--- src/rtl/mc_cpu_core.sv ---
// rtl/mc_cpu_core.sv - multicycle MIPS-subset core with handshaked instruction/data memories
// Optional single-step fetch gate is enabled by defining MC_CPU_SINGLE_STEP_EN.
module mc_cpu_core #(
  parameter int DATA_W = 8,
  parameter int ADDR_W = 8,
  parameter int NREGS  = 8,
  localparam int RW    = $clog2(NREGS)
) (
  input  logic              clk,
  input  logic              rst,
`ifdef MC_CPU_SINGLE_STEP_EN
  input  logic              step,
`endif
  output logic              imem_req,
  output logic [ADDR_W-1:0] imem_addr,
  input  logic              imem_valid,
  input  logic [31:0]       imem_rdata,
  output logic              dmem_req,
  output logic              dmem_we,
  output logic [ADDR_W-1:0] dmem_addr,
  output logic [DATA_W-1:0] dmem_wdata,
  input  logic              dmem_ready,
  input  logic [DATA_W-1:0] dmem_rdata,
  input  logic [RW-1:0]     dbg_ra,
  output logic [DATA_W-1:0] dbg_rd,
  output logic [ADDR_W-1:0] pc,
  output logic [2:0]        state,
  output logic              retire,
  output logic              illegal
);

  typedef enum logic [2:0] {FETCH = 3'd0, DECODE = 3'd1, EXEC = 3'd2, MEM = 3'd3, WB = 3'd4} state_t;

  localparam logic [5:0] OP_RTYPE = 6'b000000, OP_LW = 6'b100011, OP_SW = 6'b101011;
  localparam logic [5:0] OP_BEQ = 6'b000100, OP_ADDI = 6'b001000, OP_J = 6'b000010;
  localparam logic [5:0] FN_ADD = 6'b100000, FN_SUB = 6'b100010, FN_AND = 6'b100100;
  localparam logic [5:0] FN_OR = 6'b100101, FN_SLT = 6'b101010;

  state_t            state_q, state_d;
  logic [ADDR_W-1:0] pc_q;
  logic [31:0]       ir;
  logic [DATA_W-1:0] a_q, b_q, alu_out, mdr, alu_res, wr_data, imm_d;
  logic [DATA_W-1:0] regs [NREGS];
  logic              illegal_q, is_r, legal, fetch_go;
  logic [5:0]        op, funct;
  logic [RW-1:0]     rs, rt, rd, wr_idx;
  logic [31:0]       imm_ext, alu_ext;
  logic [ADDR_W-1:0] imm_a;
  logic              unused_bits;

  assign op      = ir[31:26];
  assign funct   = ir[5:0];
  assign rs      = ir[21 +: RW];
  assign rt      = ir[16 +: RW];
  assign rd      = ir[11 +: RW];
  assign imm_ext = {{16{ir[15]}}, ir[15:0]};
  assign imm_d   = imm_ext[DATA_W-1:0];
  assign imm_a   = imm_ext[ADDR_W-1:0];
  assign alu_ext = 32'(alu_out);
  assign unused_bits = ^{ir, imm_ext, alu_ext};

  assign pc         = pc_q;
  assign imem_addr  = pc_q;
  assign state      = state_q;
  assign illegal    = illegal_q;
  assign dmem_addr  = alu_ext[ADDR_W-1:0];
  assign dmem_wdata = b_q;
  assign dbg_rd     = (dbg_ra == '0) ? '0 : regs[dbg_ra];

`ifdef MC_CPU_SINGLE_STEP_EN
  // A rising edge on step arms exactly one fetch; holding step high re-arms nothing.
  logic step_q, armed;
  assign fetch_go = armed;
  always_ff @(posedge clk) begin
    if (rst) begin
      step_q <= 1'b0;
      armed  <= 1'b0;
    end else begin
      step_q <= step;
      if (step && !step_q) armed <= 1'b1;
      else if (state_q == FETCH && imem_valid && armed) armed <= 1'b0;
    end
  end
`else
  assign fetch_go = 1'b1;
`endif

  always_comb begin
    is_r  = (op == OP_RTYPE);
    legal = 1'b0;
    if (is_r) legal = funct inside {FN_ADD, FN_SUB, FN_AND, FN_OR, FN_SLT};
    else      legal = op inside {OP_LW, OP_SW, OP_BEQ, OP_ADDI, OP_J};
  end

  always_comb begin
    alu_res = a_q + imm_d;
    if (is_r) begin
      case (funct)
        FN_SUB:  alu_res = a_q - b_q;
        FN_AND:  alu_res = a_q & b_q;
        FN_OR:   alu_res = a_q | b_q;
        FN_SLT:  alu_res = {{(DATA_W-1){1'b0}}, $signed(a_q) < $signed(b_q)};
        default: alu_res = a_q + b_q;
      endcase
    end
  end

  always_comb begin
    wr_idx  = is_r ? rd : rt;
    wr_data = (op == OP_LW) ? mdr : alu_out;
  end

  always_comb begin
    state_d  = state_q;
    imem_req = 1'b0;
    dmem_req = 1'b0;
    dmem_we  = 1'b0;
    retire   = 1'b0;
    case (state_q)
      FETCH: begin
        imem_req = fetch_go;
        if (fetch_go && imem_valid) state_d = DECODE;
      end
      DECODE: begin
        if (op == OP_J || !legal) begin
          retire  = 1'b1;
          state_d = FETCH;
        end else begin
          state_d = EXEC;
        end
      end
      EXEC: begin
        if (op == OP_BEQ) begin
          retire  = 1'b1;
          state_d = FETCH;
        end else if (op == OP_LW || op == OP_SW) begin
          state_d = MEM;
        end else begin
          state_d = WB;
        end
      end
      MEM: begin
        dmem_req = 1'b1;
        dmem_we  = (op == OP_SW);
        if (dmem_ready) begin
          retire  = (op == OP_SW);
          state_d = (op == OP_SW) ? FETCH : WB;
        end
      end
      WB: begin
        retire  = 1'b1;
        state_d = FETCH;
      end
      default: state_d = FETCH;
    endcase
  end

  always_ff @(posedge clk) begin
    if (rst) begin
      state_q   <= FETCH;
      pc_q      <= '0;
      ir        <= '0;
      a_q       <= '0;
      b_q       <= '0;
      alu_out   <= '0;
      mdr       <= '0;
      illegal_q <= 1'b0;
      for (int i = 0; i < NREGS; i++) regs[i] <= '0;
    end else begin
      state_q <= state_d;
      case (state_q)
        FETCH: begin
          if (fetch_go && imem_valid) begin
            ir   <= imem_rdata;
            pc_q <= pc_q + ADDR_W'(1);
          end
        end
        DECODE: begin
          a_q <= regs[rs];
          b_q <= regs[rt];
          if (op == OP_J) pc_q <= ir[ADDR_W-1:0];
          if (!legal) illegal_q <= 1'b1;
        end
        EXEC: begin
          alu_out <= alu_res;
          // pc_q already points past the branch, so this lands on PC+1+imm.
          if (op == OP_BEQ && a_q == b_q) pc_q <= pc_q + imm_a;
        end
        MEM: if (dmem_ready && op == OP_LW) mdr <= dmem_rdata;
        WB: if (wr_idx != '0) regs[wr_idx] <= wr_data;
        default: ;
      endcase
    end
  end

endmodule
--- config.mk ---
export PLATFORM = asap7
export DESIGN_NAME = mc_cpu_core
export DESIGN_NICKNAME = d
export VERILOG_FILES = /design/src/rtl/mc_cpu_core.sv
export SDC_FILE = /design/constraint.sdc
export NUM_CORES = 1
export LEC_CHECK = 0
export BUFFER_PORTS_ARGS = -buffer_cell BUFx2_ASAP7_75t_R
export CORE_ASPECT_RATIO = 1.25
export CORE_MARGIN = 3
export CORE_UTILIZATION = 60
export CORNER = BC
export CTS_CLUSTER_SIZE = 28
export DETAILED_ROUTE_END_ITERATION = 10
export PLACE_DENSITY = 0.89
export SLEW_MARGIN = 5
export SYNTH_ARGS = -nofsm -noshare
export SYNTH_HDL_FRONTEND = slang
export SYNTH_SLANG_ARGS = --single-unit
--- constraint.sdc ---
# times in ps, capacitances in fF
create_clock -name clk -period 840 [get_ports clk]
set_input_delay 84 -clock clk [delete_from_list [all_inputs] [get_ports clk]]
set_output_delay 84 -clock clk [all_outputs]
set_load 0.5 [all_outputs]
--- asap7_excerpts/config.mk ---
# From asap7/config.mk (excerpt)
# A value set with ?= is a default, which the design's own settings replace.
export DONT_USE_CELLS          = *x1p*_ASAP7* *xp*_ASAP7*
export DONT_USE_CELLS          += SDF* ICG*
export MIN_ROUTING_LAYER       ?= M2
export MIN_CLK_ROUTING_LAYER   ?= M4
export MAX_ROUTING_LAYER       ?= M7
--- asap7_excerpts/tech.lef ---
# From asap7/lef/asap7_tech_1x_201209.lef (excerpt)
LAYER M1
  TYPE ROUTING ;
  DIRECTION VERTICAL ;
  PITCH 0.036 ;
  WIDTH 0.018 ;
END M1
LAYER M2
  TYPE ROUTING ;
  DIRECTION HORIZONTAL ;
  WIDTH 0.018 ;
  PITCH 0.045 0.036 ;
END M2
LAYER M3
  TYPE ROUTING ;
  DIRECTION VERTICAL ;
  PITCH 0.036 ;
  WIDTH 0.018 ;
END M3
LAYER M4
  TYPE ROUTING ;
  DIRECTION HORIZONTAL ;
  PITCH 0.048 ;
  WIDTH 0.024 ;
END M4
LAYER M5
  TYPE ROUTING ;
  DIRECTION VERTICAL ;
  PITCH 0.048 ;
  WIDTH 0.024 ;
END M5
LAYER M6
  TYPE ROUTING ;
  DIRECTION HORIZONTAL ;
  PITCH 0.064 ;
  WIDTH 0.032 ;
END M6
LAYER M7
  TYPE ROUTING ;
  DIRECTION VERTICAL ;
  PITCH 0.064 ;
  WIDTH 0.032 ;
  TYPE ROUTING ;
  DIRECTION VERTICAL ;
END M7
# From asap7/lef/asap7sc7p5t_28_R_1x_220121a.lef (excerpt)
SITE asap7sc7p5t
  CLASS CORE ;
  SIZE 0.054 BY 0.270 ;
END asap7sc7p5t
--- asap7_excerpts/setRC.tcl ---
# From asap7/setRC.tcl (excerpt)
# kohm/um and fF/um, for estimates until the routed wires are extracted.
set_layer_rc -layer M2 -resistance 4.62311E-02 -capacitance 1.84542E-01
set_layer_rc -layer M3 -resistance 3.63251E-02 -capacitance 1.53955E-01
set_layer_rc -layer M4 -resistance 2.03083E-02 -capacitance 1.89434E-01
set_layer_rc -layer M5 -resistance 1.93005E-02 -capacitance 1.71593E-01
set_layer_rc -layer M6 -resistance 1.18619E-02 -capacitance 1.76146E-01
set_layer_rc -layer M7 -resistance 1.25311E-02 -capacitance 1.47030E-01
set_wire_rc -signal -resistance 3.23151E-02 -capacitance 1.73323E-01
set_wire_rc -clock -resistance 5.13971E-02 -capacitance 1.44549E-01
--- asap7_excerpts/cells.lib ---
/* An excerpt, not the whole library; the values are those that the flow read. It holds, for a
   selection of cell families, the type with the most instances after synthesis (run 1). It also
   covers part of the worst setup path after synthesis (run 1). Some of that path's arcs have their
   delay table, in full. Further tables are examples, with their first few index points only. All
   files have the units and conditions of the first. Everything else is left out. */
/* asap7/lib/NLDM/asap7sc7p5t_INVBUF_RVT_FF_nldm_220122.lib.gz */
library (asap7sc7p5t_INVBUF_RVT_FF_nldm_211120) {
  delay_model : table_lookup;
  capacitive_load_unit (1,ff);
  leakage_power_unit : "1pW";
  time_unit : "1ps";
  voltage_unit : "1V";
  nom_temperature : 0;
  nom_voltage : 0.77;
  operating_conditions (PVT_0P77V_0C) {
    process : 1;
    temperature : 0;
    voltage : 0.77;
  }
  lu_table_template (delay_template_7x7_x1) {
    variable_1 : input_net_transition;
    variable_2 : total_output_net_capacitance;
  }
  cell (BUFx2_ASAP7_75t_R) {
    area : 0.0729;
    pin (Y) {
      direction : output;
      function : "A";
      max_capacitance : 92.16;
      timing () {
        related_pin : "A";
        timing_sense : positive_unate;
        timing_type : combinational;
        cell_rise (delay_template_7x7_x1) {
          index_1 ("5, 10, 20, 40, 80, 160, 320");
          index_2 ("1.44, 2.88, 5.76, 11.52, 23.04, 46.08, 92.16");
          values ( \
            "12.833, 15.1458, 19.2469, 27.0069, 42.2618, 72.6543, 133.354", \
            "14.375, 16.6819, 20.7855, 28.5441, 43.7948, 74.1835, 134.892", \
            "17.1077, 19.4002, 23.4934, 31.2509, 46.5124, 76.8973, 137.61", \
            "20.8177, 23.184, 27.2907, 35.1222, 50.3904, 80.7705, 141.482", \
            "25.6039, 28.1015, 32.3042, 40.0777, 55.4388, 85.8452, 146.558", \
            "31.6728, 34.398, 38.8072, 46.5747, 61.8341, 92.0182, 152.527", \
            "38.4882, 41.6179, 46.4592, 54.3858, 69.8277, 100.137, 160.306" \
          );
        }
      }
    }
    pin (A) {
      direction : input;
      capacitance : 0.577042;
    }
  }
  cell (INVx1_ASAP7_75t_R) {
    area : 0.04374;
    leakage_power () {
      value : 32.6162;
    }
    pin (Y) {
      direction : output;
      function : "!A";
      max_capacitance : 46.08;
      timing () {
        related_pin : "A";
        timing_sense : negative_unate;
        timing_type : combinational;
        cell_rise (delay_template_7x7_x1) {
          index_1 ("5, 10, 20, 40, 80, 160, 320");
          index_2 ("0.72, 1.44, 2.88, 5.76, 11.52, 23.04, 46.08");
          values ( \
            "5.14806, 7.10554, 10.9386, 18.4988, 33.611, 63.8098, 124.057", \
            "6.61307, 8.77241, 12.5882, 20.1878, 35.2695, 65.3812, 125.717", \
            "8.68634, 11.5546, 16.0743, 23.6779, 38.7117, 68.7532, 129.057", \
            "11.5826, 15.3862, 21.4407, 30.6086, 45.8807, 76.0423, 136.01", \
            "15.5679, 20.7902, 28.861, 41.2033, 59.6935, 89.9615, 149.886", \
            "21.3729, 28.3053, 39.0587, 55.8996, 80.5968, 117.616, 178.899", \
            "30.1036, 39.2435, 53.6985, 75.924, 109.691, 159.007, 233.942" \
          );
        }
      }
    }
    pin (A) {
      direction : input;
      capacitance : 0.683716;
    }
  }
}
/* asap7/lib/NLDM/asap7sc7p5t_OA_RVT_FF_nldm_211120.lib.gz */
library (asap7sc7p5t_OA_RVT_FF_nldm_211120) {
  lu_table_template (delay_template_7x7_x1) {
    variable_1 : input_net_transition;
    variable_2 : total_output_net_capacitance;
  }
  power_lut_template (power_template_7x7_x1) {
    variable_1 : input_transition_time;
    variable_2 : total_output_net_capacitance;
  }
  cell (OA211x2_ASAP7_75t_R) {
    area : 0.11664;
    leakage_power () {
      value : 109.87;
    }
    pin (Y) {
      direction : output;
      function : "(A1 * B * C) + (A2 * B * C)";
      max_capacitance : 92.16;
      internal_power () {
        related_pin : "C";
        when : "(!A1 * A2 * B)";
        rise_power (power_template_7x7_x1) {
          index_1 ("5, 10, 20");
          index_2 ("1.44, 2.88, 5.76");
          values ( \
            "0.241871, 0.248194, 0.257926", \
            "0.239628, 0.245737, 0.255553", \
            "0.236844, 0.242005, 0.245015" \
          );
        }
      }
    }
    pin (A1) {
      direction : input;
      capacitance : 0.541166;
    }
    pin (A2) {
      direction : input;
      capacitance : 0.570419;
    }
    pin (B) {
      direction : input;
      capacitance : 0.437017;
    }
    pin (C) {
      direction : input;
      capacitance : 0.447261;
    }
  }
  cell (OA21x2_ASAP7_75t_R) {
    area : 0.10206;
    pin (Y) {
      direction : output;
      function : "(A1 * B) + (A2 * B)";
      max_capacitance : 92.16;
      timing () {
        related_pin : "A2";
        timing_sense : positive_unate;
        timing_type : combinational;
        cell_fall (delay_template_7x7_x1) {
          index_1 ("5, 10, 20, 40, 80, 160, 320");
          index_2 ("1.44, 2.88, 5.76, 11.52, 23.04, 46.08, 92.16");
          values ( \
            "16.8908, 19.3758, 23.4994, 30.7403, 44.3639, 71.1847, 124.669", \
            "18.2879, 20.7219, 24.8418, 32.0861, 45.7278, 72.5619, 126.048", \
            "21.2878, 23.7336, 27.8441, 35.063, 48.6815, 75.5031, 128.989", \
            "25.9783, 28.526, 32.736, 40.0696, 53.6931, 80.4713, 133.941", \
            "32.7493, 35.4234, 39.6951, 47.078, 60.8561, 87.7316, 141.215", \
            "42.1868, 45.1017, 49.6483, 57.189, 70.8879, 97.8209, 151.503", \
            "55.9443, 59.1944, 64.178, 72.1613, 86.1501, 112.922, 166.247" \
          );
        }
      }
    }
    pin (A1) {
      direction : input;
      capacitance : 0.618357;
    }
    pin (A2) {
      direction : input;
      capacitance : 0.64849;
    }
    pin (B) {
      direction : input;
      capacitance : 0.636321;
    }
  }
}
/* asap7/lib/NLDM/asap7sc7p5t_SIMPLE_RVT_FF_nldm_211120.lib.gz */
library (asap7sc7p5t_SIMPLE_RVT_FF_nldm_250407) {
  cell (NAND2x1_ASAP7_75t_R) {
    area : 0.08748;
    cell_leakage_power : 73.0228;
    leakage_power () {
      value : 73.0228;
    }
    pin (Y) {
      direction : output;
      function : "(!A) + (!B)";
      max_capacitance : 46.08;
    }
    pin (A) {
      direction : input;
      capacitance : 1.07898;
    }
    pin (B) {
      direction : input;
      capacitance : 1.08055;
    }
  }
  cell (OR3x1_ASAP7_75t_R) {
    area : 0.08748;
    cell_leakage_power : 72.8067;
    leakage_power () {
      value : 72.8067;
    }
    pin (Y) {
      direction : output;
      function : "(A) + (B) + (C)";
      max_capacitance : 46.08;
    }
    pin (A) {
      direction : input;
      capacitance : 0.653695;
    }
    pin (B) {
      direction : input;
      capacitance : 0.613187;
    }
    pin (C) {
      direction : input;
      capacitance : 0.646268;
    }
  }
}
/* asap7/lib/NLDM/asap7sc7p5t_SEQ_RVT_FF_nldm_220123.lib */
library (asap7sc7p5t_SEQ_RVT_FF_nldm_220123) {
  power_lut_template (passive_power_template_7x1) {
    variable_1 : input_transition_time;
  }
  cell (DFFHQNx1_ASAP7_75t_R) {
    area : 0.2916;
    leakage_power () {
      value : 150.698;
    }
    pin (QN) {
      direction : output;
      function : "IQN";
      max_capacitance : 46.08;
    }
    pin (CLK) {
      direction : input;
      capacitance : 0.52201;
      internal_power () {
        when : "(!D * !QN)";
        fall_power (passive_power_template_7x1) {
          index_1 ("5, 10, 20");
          values ( \
            "0.729938, 0.724046, 0.718802" \
          );
        }
      }
    }
    pin (D) {
      direction : input;
      capacitance : 0.62135;
    }
    ff (IQN,IQNN) {
      clocked_on : "CLK";
      next_state : "!D";
    }
  }
}
Yosys cells after proc, flatten, opt, wreduce, memory -nomap -nowiden
Memories as Yosys holds them, arrays and structs flattened. A register that Yosys moved wholly into a read port is not among the register bits.
Index checks and enable logic that the tools add are counted.
- reduce and logical (&&, ||, !) cells: 18
- magnitude comparators: 1
- muxes and demuxes: 33
- bitwise gates (word level): 3
- equality and inequality tests: 19
- add/subtract/negate cells: 5
- operator list (kind ; number):
    $mux 8 ; 7
    $eq 6x6->1 const B ; 7
    $pmux 8 s4 ; 1
    $add 8x8->8 ; 3
    $pmux 8 s3 ; 1
    $mux 3 ; 7
    $mux 1 ; 14
    $pmux 3 s4 ; 1
    $reduce_bool 5->1 ; 2
    $add 8x1->8 const B ; 1
    $and 8x8->8 ; 1
    $eq 8x8->1 ; 1
    $lt 8x8->1 ; 1
    $ne 2x2->1 const B ; 4
    $or 8x8->8 ; 1
    $reduce_and 2->1 ; 4
    $reduce_or 8->1 ; 1
    $sub 8x8->8 ; 1
    $eq 3x2->1 const B ; 2
    $eq 6x2->1 const B ; 1
    $eq 6x3->1 const B ; 1
    $eq 6x4->1 const B ; 1
    $logic_not 3->1 ; 2
    $logic_not 6->1 ; 1
    10 further kinds ; 13
- logic and storage cells: 86
- bits in writable memories: 64
- input bits: 47
- memories kept: 1
- register bits after elaboration: 60
- output and inout port bits: 48
- memories (memory ; words ; bits a word ; rd ports ; clocked after Yosys merged registers in ; wr ports ; RTL line ; source):
    regs ; 8 ; 8 ; 3 ; 2 ; 8 ; 43 ; logic [DATA_W-1:0] regs [NREGS];

Depth between registers and ports, before layout
Gate-level depths: netlist (run 1).
- depth in word-level cells: 9
- mapped depth: 15
- depth with buffers taken out: 13

Worst setup path before layout (run 1)
No wires, ideal clock.
- path type: input to output
- start: input port dbg_ra[0]
- end: output port dbg_rd[1]
- slack: 522.5 ps
- required time: 756.0 ps
- arrival time: 233.5 ps
- cell stages on the path: 7
- buffers on the path: 3
- cell sequence: BUFx2 -> INVx1 -> BUFx2 -> BUFx2 -> NAND2x1 -> AO32x1 -> OA21x2
- word-level cells in the longest chain between the ends: 2
- elaborated cells between the ends (all ways): 3
- classes of those cells: 1 x mux; 1 x reduce/logical; 1 x memory
- ends and longest elaborated chain (what ; RTL line ; source):
    start: declaration ; 24 ; input logic [RW-1:0] dbg_ra,
    $mem_v2 8x8 / $logic_not 3->1 (equally long branches) ; -- ;
    $mux 8 (*) ; 68 ; assign dbg_rd = (dbg_ra == '0) ? '0 : regs[dbg_ra];
    end: declaration ; 25 ; output logic [DATA_W-1:0] dbg_rd,
Mark *: on every way between the ends. The rest lies on a longest branch, timed or not.

Worst setup path after layout (run 1)
- start: input port dbg_ra[0]
- end: output port dbg_rd[5]
The elaborated chain is that of the path after synthesis.

The excerpt's cells in the synthesized netlist (run 1)
- instances and area (cell ; number ; total area (um2)):
    DFFHQNx1 ; 123 ; 35.867
    NAND2x1 ; 121 ; 10.585
    OA211x2 ; 112 ; 13.064
    INVx1 ; 100 ; 4.374
    OR3x1 ; 96 ; 8.398
    BUFx2 ; 78 ; 5.686
    OA21x2 ; 33 ; 3.368
    other types (39) ; 447 ; 51.351
    total ; 1110 ; 132.693

Cell delays on the worst setup path before layout (run 1)
No wires, ideal clock.
- path type: input to output
- arrival at the input port: 84.0 ps
- arc by arc (cell ; arc ; edges ; input transition (ps) ; fanout ; output load (fF) ; arc delay (ps) ; arrival at the output (ps)):
    BUFx2 ; A->Y ; fall->fall ; 0.0 ; 8 ; 7.24 ; 19.6 ; 103.6
    INVx1 ; A->Y ; fall->rise ; 20.8 ; 6 ; 5.97 ; 24.5 ; 128.1
    BUFx2 ; A->Y ; rise->rise ; 38.4 ; 10 ; 7.23 ; 29.0 ; 157.1
    BUFx2 ; A->Y ; rise->rise ; 24.9 ; 10 ; 9.77 ; 29.8 ; 186.9
    NAND2x1 ; B->Y ; rise->fall ; 31.9 ; 1 ; 0.51 ; 7.6 ; 194.5
    AO32x1 ; A3->Y ; fall->fall ; 10.2 ; 1 ; 0.65 ; 22.8 ; 217.3
    OA21x2 ; A2->Y ; fall->fall ; 8.4 ; 1 ; 0.50 ; 16.2 ; 233.5
- arrival time: 233.5 ps
- required time: 756.0 ps
- slack: 522.5 ps

==> impl_metrics.json, run 1 <==
{
  "hold_viol": 0,
  "syn_avg_cell_area_sq_um": 0.120,
  "relSlewSlack_pct": 23.6,
  "wirelength_mm": 3.45,
  "cp_data_required_time_ps": 756,
  "portBuffers": 85,
  "skew_ps": 5.90,
  "slowest_delay_ps": 89,
  "wire_per_inst_microns": 2.77,
  "synthArstFlopShare_pct": 0,
  "m3_length_mm": 1.83,
  "clockRootBuffer": "BUFx4",
  "synth_fp_nets": 1165,
  "drc_errors": 0,
  "multiInputGateArea_sq_um": 83.3,
  "gp_congestion": 0.582,
  "synth_seq_cells": 123,
  "nets": 1168,
  "fin_crit_sh_pct": 48.6,
  "worstSkewPairLatency_ps": 64,
  "synth_area_sq_um": 133,
  "fillCellCount": 1019,
  "setup_tns_ps": 0,
  "r2r_cells": 13,
  "yosysTopAreaCell": "DFFHQNx1",
  "leakage_nw": 93.0,
  "m4_length_microns": 483,
  "slew_violations": 0,
  "start_util_pct": 61.9,
  "status": "finished, final reports clean",
  "die_width_microns": 19.3,
  "grt_pass1_vias": 9575,
  "drv_cap": 0,
  "ant_nets": 0,
  "endpoint_kind": "output pin",
  "holdPathStages": 2,
  "worst_path_max_delay_cell": "INVx1",
  "rsz0062_at_grt": "no",
  "crit_chain": "BUFx2, INVx1, OA211x2, OR3x1, OA21x2, BUFx2",
  "final-seq-area_sq_um": 35.9,
  "power.density_mw_per_mm2": 6620,
  "synth_top_area_share_pct": 27.0,
  "synth-seq-area-share_pct": 27.0,
  "cts.sinks": 123,
  "core_sq_um": 214,
  "drtIter0Drc": 298,
  "synth_ff_type": "DFFHQNx1",
  "grt_pass1_wl_mm": 5.15,
  "worstPathMaxFanout": 26,
  "holdBufCountCts": 0,
  "clk_pin_slew_ps": 14,
  "synthToLayoutAreaGrowth_pct": 6.13,
  "p_total_mw": 0.933,
  "yosysMostFrequentCell": "DFFHQNx1",
  "setup_viol": 0,
  "cts_setup_buffers": 0,
  "ir_drop_uv": 2460,
  "cp_data_arrival_time_ps": 324,
  "cts.htree.levels": 4,
  "cpMostUsedCell": "BUFx2",
  "yosys_warnings": 1,
  "hpwl_mm": 2.47,
  "period_needed_ps": 408,
  "synthCells": 1110,
  "clock.fmax_mhz": 2450,
  "worst_pin_slew_ps": 245,
  "drive_gt1_share_pct": 37.5,
  "die_y_microns": 22.6,
  "firstDrtPassIters": 4,
  "cts_tree": "done",
  "cts_made_buffers": 17,
  "synth_area_leaders": "DFFHQNx1, OA211x2, NAND2x1",
  "yosys-top-cells-count": "DFFHQNx1, NAND2x1, OA211x2",
  "routed-via-count": 10900,
  "diodes": 0,
  "dieArea_sq_um": 437,
  "overflow": 0,
  "ios": 95,
  "hold_path_class": "input pin to flop",
  "wl_m2_microns": 980,
  "synthDistinctLibCells": 46,
  "crit_type": "input pin to output pin",
  "cts_buffer_depth": 2,
  "grt_use_total_pct": 9.20,
  "ctsResizeCount": 0,
  "cp-start-kind": "input pin",
  "grt_max_degree": 64,
  "utilization_pct": 65.7,
  "avgViaCountPerCell": 8.74,
  "rows": 60
}
## critical path: cells and delay by family
family	cells	cell delay, ps
AOI/OAI and AO/OA	2	64
buffers and inverters	3	144
and+or+nand+nor	1	21
## final timing paths
check | slack (ps) | end | startpoint
setup reg to reg | 479 | dmem_addr[6]$_SDFFE_PP0P_ | ir[0]$_SDFFE_PP0P_
hold reg to reg | 48 | regs[7][2]$_SDFFCE_PN0P_ | regs[7][2]$_SDFFCE_PN0P_
hold / removal | 39 | ir[11]$_SDFFE_PP0P_ | imem_rdata[11]
setup / recovery | 432 | dbg_rd[5] | dbg_ra[0]
## registers in the layout (all words and copies together), names as in the netlist
signal	flops
ir	23
a_q	8
mdr	8
state	3
imem_addr	8
regs	56
dmem_addr	8
illegal	1
dmem_wdata	8
## area by class of cell
| type | count | share of cell area, % |
|---|---|---|
| repair buffers | 88 | 4.59 |
| clock inverters | 6 | 0.590 |
| inverters | 110 | 3.56 |
| clock buffers | 26 | 4.18 |
| flip-flops and latches | 123 | 25.5 |
| well taps | 120 | 2.48 |
| multi-input cells | 773 | 59.1 |
## cells in the final DEF (no fill, tap or decap), types with 21 or more instances in the layout
cell type and count:
DFFHQNx1 123, OAI21x1 56, INVx1 100, OA211x2 112, NAND2x1 121, BUFx2 86
OR3x1 96, AO32x1 21, OA21x2 33, MAJx2 23, AO21x1 82, AND3x1 24
OA22x2 21, AND2x2 44
## cell families (layout without fill, tap and decap cells)
kind of cell             count (synthesis)  count (layout)  synth area share (%)
AO/OA/AOI/OAI                          374             374                  32.8
AND/OR/NAND/NOR                        339             339                  22.8
buffers and inverters                  214             230                  10.2
flip-flops                             123             123                  27.0
adder cells (fa/ha/maj)                 31              31                  3.51
XOR/XNOR                                29              29                  3.56
## stage by stage
| step | instance area [sq um] | setup WS, ps | hold WS, ps | cells |
|---|---|---|---|---|
| 2_1_floorplan | 133 | 522 | 44.4 | 1110 |
| 3_3_place_gp | 134 | 439 | 47.3 | 1214 |
| 3_5_place_dp | 134 | 438 | 47.6 | 1214 |
| 4_1_cts | 141 | 435 | 39.2 | 1246 |
| 5_1_grt | 141 | 424 | 38.0 | 1246 |
| 6_report | 141 | 432 | 39.2 | 1246 |
## power breakdown
| group | switching (mW) | total, mW | internal (mW) |
|---|---|---|---|
| Clock | 0.106 | 0.310 | 0.204 |
| Sequential | 0.0498 | 0.300 | 0.250 |
| Combinational | 0.157 | 0.322 | 0.165 |
## per-layer routing
metal,track usage (%),share of wire (%),up-vias
M6,0,0,0
M2,18.0,28,5844
M1,-,-,3910
M7,0,0,-
M4,2.68,14,143
M3,20.7,53,987
M5,2.75,4.5,0
No activity file was read; power rests on OpenSTA's default activity.
==> inputs of run 2 (changes only) <==
- clock period: 840 -> 380 ps (I/O delays scaled with it)
==> run 2 against run 1 <==
Compared with the run above:
- register-to-register slack got worse by 410 ps
- utilization increased by 1.9 points
- clock skew decreased by 0.56 ps
- combinational power increased by 130%
- sequential share of layout area decreased by 0.72 points
- clock power increased by 150%
- power increased by 130%
- critical path type is now flop to output pin
- sequential power increased by 110%
- design area increased by 2.9%
- sequential cell count unchanged
- routed wire length increased by 1.7%
==> impl_metrics.json, run 2 (synthesis gave the netlist of run 1 again) <==
{
  "worstPathMaxFanout": 9,
  "synthToLayoutAreaGrowth_pct": 9.22,
  "rsz0062_at_grt": "no",
  "setup_tns_ps": 0,
  "wire_per_inst_microns": 2.72,
  "core_sq_um": 214,
  "holdPathStages": 3,
  "firstDrtPassIters": 6,
  "ir_drop_uv": 5950,
  "die_y_microns": 22.6,
  "drc_errors": 0,
  "min_to": "state[2]$_SDFFE_PP0P_",
  "worstSkewPairLatency_ps": 64,
  "hpwl_mm": 2.50,
  "avgViaCountPerCell": 8.50,
  "p_comb_share_pct": 34.5,
  "r2r-start": "a_q[1]$_SDFFE_PP0P_",
  "crit_chain": "INVx6, OR4x1, OR2x2, AND3x1, OA21x2, AO221x1, BUFx2",
  "cts_setup_buffers": 0,
  "setup_viol": 0,
  "ios": 95,
  "period_needed_ps": 328,
  "fillCellCount": 984,
  "diodes": 0,
  "portBuffers": 85,
  "top_regs": "regs (56), ir (23)",
  "wirelength_mm": 3.51,
  "relSlewSlack_pct": 51.6,
  "fin_crit_sh_pct": 86.4,
  "cp-start-kind": "flop",
  "swShare_pct": 33.2,
  "hp-start": "dmem_ready",
  "endpoint_kind": "output pin",
  "cp_data_arrival_time_ps": 290,
  "start_util_pct": 61.9,
  "grt_use_total_pct": 9.33,
  "skew_ps": 5.34,
  "power.density_mw_per_mm2": 14800,
  "ant_nets": 0,
  "cts.htree.levels": 4,
  "grt_max_degree": 50,
  "drive_gt1_share_pct": 39.7,
  "cts.sinks": 123,
  "p_int_mw": 1.43,
  "overflow": 0,
  "cts_tree": "done",
  "slew_violations": 0,
  "final_cells": 1288,
  "hold_viol": 0,
  "drv_cap": 0,
  "die_width_microns": 19.3,
  "cp_data_required_time_ps": 342,
  "rows": 60,
  "drtIter0Drc": 361,
  "top_register": "regs",
  "leakage_nw": 96.4,
  "largest_reg_flops": 56,
  "p_seq_share_pct": 29.9,
  "setup_slack_ps": 51.6,
  "clk_pin_slew_ps": 12,
  "hold_path_class": "input pin to flop",
  "status": "finished, final reports clean",
  "ctsResizeCount": 0,
  "routed-via-count": 11000,
  "dieArea_sq_um": 437,
  "cts_made_buffers": 17,
  "cts_buffer_depth": 2,
  "rr_endpoint": "dmem_addr[6]$_SDFFE_PP0P_",
  "worst_path_max_delay_cell": "DFFHQNx1",
  "grt_pass1_vias": 9657,
  "nets": 1210,
  "place_inst": 1224,
  "crit_buf_inv": 2,
  "final_common_cell": "DFFHQNx1",
  "place_ws_ps": 75.5,
  "slowest_delay_ps": 73,
  "gp_congestion": 0.580,
  "p_clk_share_pct": 35.6,
  "most-common-layout-cells": "DFFHQNx1, NAND2x1, BUFx2, OA211x2, INVx1",
  "grt_pass1_wl_mm": 5.22,
  "r2r_setup_slack_ps": 67,
  "switching_power_mw": 0.711,
  "clockRootBuffer": "BUFx4",
  "worst_pin_slew_ps": 155,
  "crit_type": "flop to output pin",
  "cpLargestDelayFamily": "simple AND/OR/NAND/NOR gates",
  "clock.fmax_mhz": 3050,
  "r2r_cells": 13
}
[run 2: worst max-delay path by stage]
stage	endpoint	from	cells past startpoint
2_1_floorplan	dmem_addr[6]$_SDFFE_PP0P_	ir[0]$_SDFFE_PP0P_	15
3_3_place_gp	dmem_addr[6]$_SDFFE_PP0P_	a_q[1]$_SDFFE_PP0P_	13
3_5_place_dp	dmem_addr[6]$_SDFFE_PP0P_	a_q[1]$_SDFFE_PP0P_	13
4_1_cts	retire	ir[0]$_SDFFE_PP0P_	8
5_1_grt	retire	ir[0]$_SDFFE_PP0P_	8
6_report	retire	ir[4]$_SDFFE_PP0P_	7
[run 2: final cells by class]
class                           count  area (sq um)  area share (%)
Inverter                          110          5.02            3.46
Timing Repair Buffer              130          9.78            6.75
Clock inverter                      7         0.991           0.684
Tap cell                          120          3.50            2.41
Clock buffer                       25          6.50            4.49
Sequential cell                   123          35.9            24.7
Multi-Input combinational cell    773          83.3            57.5
[run 2: timing repair]
| item | in CTS | in global routing |
|---|---|---|
| hold endpoints to repair | 31 | 5 |
| setup endpoints to repair | 0 | 0 |
| hold buffers | 31 | 1 |
[run 2: per-layer routing]
layer  up-vias  GRT usage (%)  wire, microns
M5           2           2.90            175
M3        1030           20.9           1850
M2        5786           18.3            993
M7           -              0              0
M1        3992              -              -
M4         141           2.91            485
M6           0              0              0
[run 2: tightest hold or removal path, cell delays in order]
cell and delay, ps:
BUFx2 13, AO32x1 14, AND3x1 12
[run 2: power groups by stage]
| stage | logic (mW) | clock network (mW) | registers [mW] |
|---|---|---|---|
| 2_1_floorplan | 0.691 | 0 | 0.602 |
| 3_3_place_gp | 0.714 | 0 | 0.653 |
| 3_5_place_dp | 0.720 | 0 | 0.653 |
| 4_1_cts | 0.731 | 0.759 | 0.639 |
| 5_1_grt | 0.764 | 0.777 | 0.643 |
| 6_report | 0.740 | 0.763 | 0.640 |
[run 2: per-stage QoR]
step	power (mW)	utilization (%)	cell area, sq um	hold WS (ps)
final	2.14	67.6	145	3.39
after global routing	2.18	67.6	145	0.156
after CTS	2.13	67.6	145	0.594
after detailed placement	1.37	63.0	135	47.4
after global placement	1.37	63.0	135	47.4
after floorplan	1.29	-	133	44.4
==> inputs of run 3 (changes only) <==
- RECOVER_POWER: unset -> 50
==> run 3 against run 2 <==
Compared with the run above:
- clock skew is 0.74 ps higher
- non-clock buffer count stayed put
- global-route usage stayed put
- via count is 0.10% lower
- die area stayed put
- critical path type unchanged
- worst setup slack better by 2.5 ps
- largest cell class unchanged
- critical path depth stayed put
==> impl_metrics.json, run 3 (synthesis gave the netlist of run 1 again) <==
{
  "status": "finished, final reports clean",
  "top_regs": "regs (56), ir (23)",
  "diodes": 0,
  "wirelength_mm": 3.50,
  "rows": 60,
  "final-seq-area_sq_um": 35.9,
  "synthToLayoutAreaGrowth_pct": 9.01,
  "leakage_nw": 95.9,
  "rsz0062_at_grt": "no",
  "setup_tns_ps": 0,
  "fillCellCount": 988,
  "crit_chain": "INVx6, OR4x1, OR2x2, AND3x1, OA21x2, AO221x1, BUFx2",
  "drc_errors": 0,
  "clk_pin_slew_ps": 13,
  "cts.htree.levels": 4,
  "endpoint_kind": "output pin",
  "fin_crit_sh_pct": 85.8,
  "crit_type": "flop to output pin",
  "worstPathMaxFanout": 9,
  "dieArea_sq_um": 437,
  "cts_buffer_depth": 2,
  "ios": 95,
  "ir_drop_uv": 5940,
  "worstSkewPairLatency_ps": 65,
  "routed-via-count": 10900,
  "gp_congestion": 0.580,
  "die_y_microns": 22.6,
  "cts_setup_buffers": 0,
  "worst_pin_slew_ps": 155,
  "firstDrtPassIters": 4,
  "grt_pass1_vias": 9657,
  "clockRootBuffer": "BUFx4",
  "slew_violations": 0,
  "cts.sinks": 123,
  "relSlewSlack_pct": 51.5,
  "skew_ps": 6.08,
  "cp-start-kind": "flop",
  "power.density_mw_per_mm2": 14800,
  "slowest_delay_ps": 73,
  "multiInputGateArea_sq_um": 83.1,
  "drv_cap": 0,
  "start_util_pct": 61.9,
  "overflow": 0,
  "hold_path_class": "input pin to flop",
  "cp_data_required_time_ps": 342,
  "hpwl_mm": 2.50,
  "cts_made_buffers": 17,
  "largest_reg_flops": 56,
  "avgViaCountPerCell": 8.49,
  "clock.fmax_mhz": 3070,
  "drive_gt1_share_pct": 39.4,
  "cp_data_arrival_time_ps": 288,
  "die_width_microns": 19.3,
  "most-common-layout-cells": "DFFHQNx1, NAND2x1, BUFx2, OA211x2, INVx1",
  "core_sq_um": 214,
  "setup_viol": 0,
  "wire_per_inst_microns": 2.72,
  "grt_use_total_pct": 9.33,
  "grt_max_degree": 50,
  "worst_path_max_delay_cell": "DFFHQNx1",
  "final_common_cell": "DFFHQNx1",
  "ant_nets": 0,
  "period_needed_ps": 326,
  "final_cells": 1288,
  "portBuffers": 85,
  "place_inst": 1224,
  "hold_viol": 0,
  "nets": 1210,
  "cts_tree": "done",
  "grt_pass1_wl_mm": 5.22,
  "drtIter0Drc": 363,
  "top_register": "regs"
}
## run 3: cell types whose count changed in the layout (fill, tap and decap cells not counted)
cell,delta
BUFx3,-3
AND2x4,-3
INVx1,+4
BUFx2,+3
AND2x2,+3
INVx2,-4
## run 3: worst paths after layout
path / startpoint / end / slack, ps / cells past startpoint
max: ir[4]$_SDFFE_PP0P_ / retire / 54 / 7
min: dmem_ready / state[2]$_SDFFE_PP0P_ / 3 / 3
max reg2reg: state[1]$_SDFFE_PP0P_ / imem_addr[4]$_SDFFE_PP0P_ / 63 / 11
min reg2reg: regs[5][1]$_SDFFCE_PN0P_ / regs[5][1]$_SDFFCE_PN0P_ / 48 / 2
## run 3: repair_timing
| item | in CTS | in global routing |
|---|---|---|
| endpoints found under the hold margin | 31 | 5 |
| hold buffers | 31 | 1 |
| resized for setup | 0 | 0 |
## run 3: final cells by class
class,instances,area share (%)
Clock buffer,25,4.50
Clock inverter,7,0.685
Inverter,110,3.43
Multi-Input combinational cell,773,57.4
Sequential cell,123,24.8
Tap cell,120,2.42
Timing Repair Buffer,130,6.73
## run 3: power breakdown
group	switching, mW	internal [mW]	total [mW]
sequential	0.0864	0.553	0.639
clock	0.252	0.512	0.765
combinational	0.372	0.365	0.737
## run 3: metrics by stage
stage          cell area (sq um)  power, mW  setup slack [ps]  hold slack [ps]  util, %
2_1_floorplan                133       1.29              69.9             44.4        -
6_report                     145       2.14              54.1             3.07     67.5
3_5_place_dp                 135       1.37              75.5             47.4     63.0
3_3_place_gp                 135       1.37              78.4             47.4     63.0
5_1_grt                      145       2.18              47.1            0.156     67.5
4_1_cts                      145       2.13              54.6            0.594     67.6
## run 3: worst max-delay path, delay by kind of cell, from the launching register on
family                 cells  cell delay [ps]
buffers and inverters      2               30
AOI/OAI and AO/OA          2               42
DFF                        1               73
and+or+nand+nor            3               73
## run 3: metal layers
metal,wire length [microns],track usage (%),vias up
M1,-,-,3992
M2,982,18.3,5789
M3,1840,20.9,1012
M4,498,2.91,145
M5,179,2.90,2
M6,0,0,0
M7,0,0,-
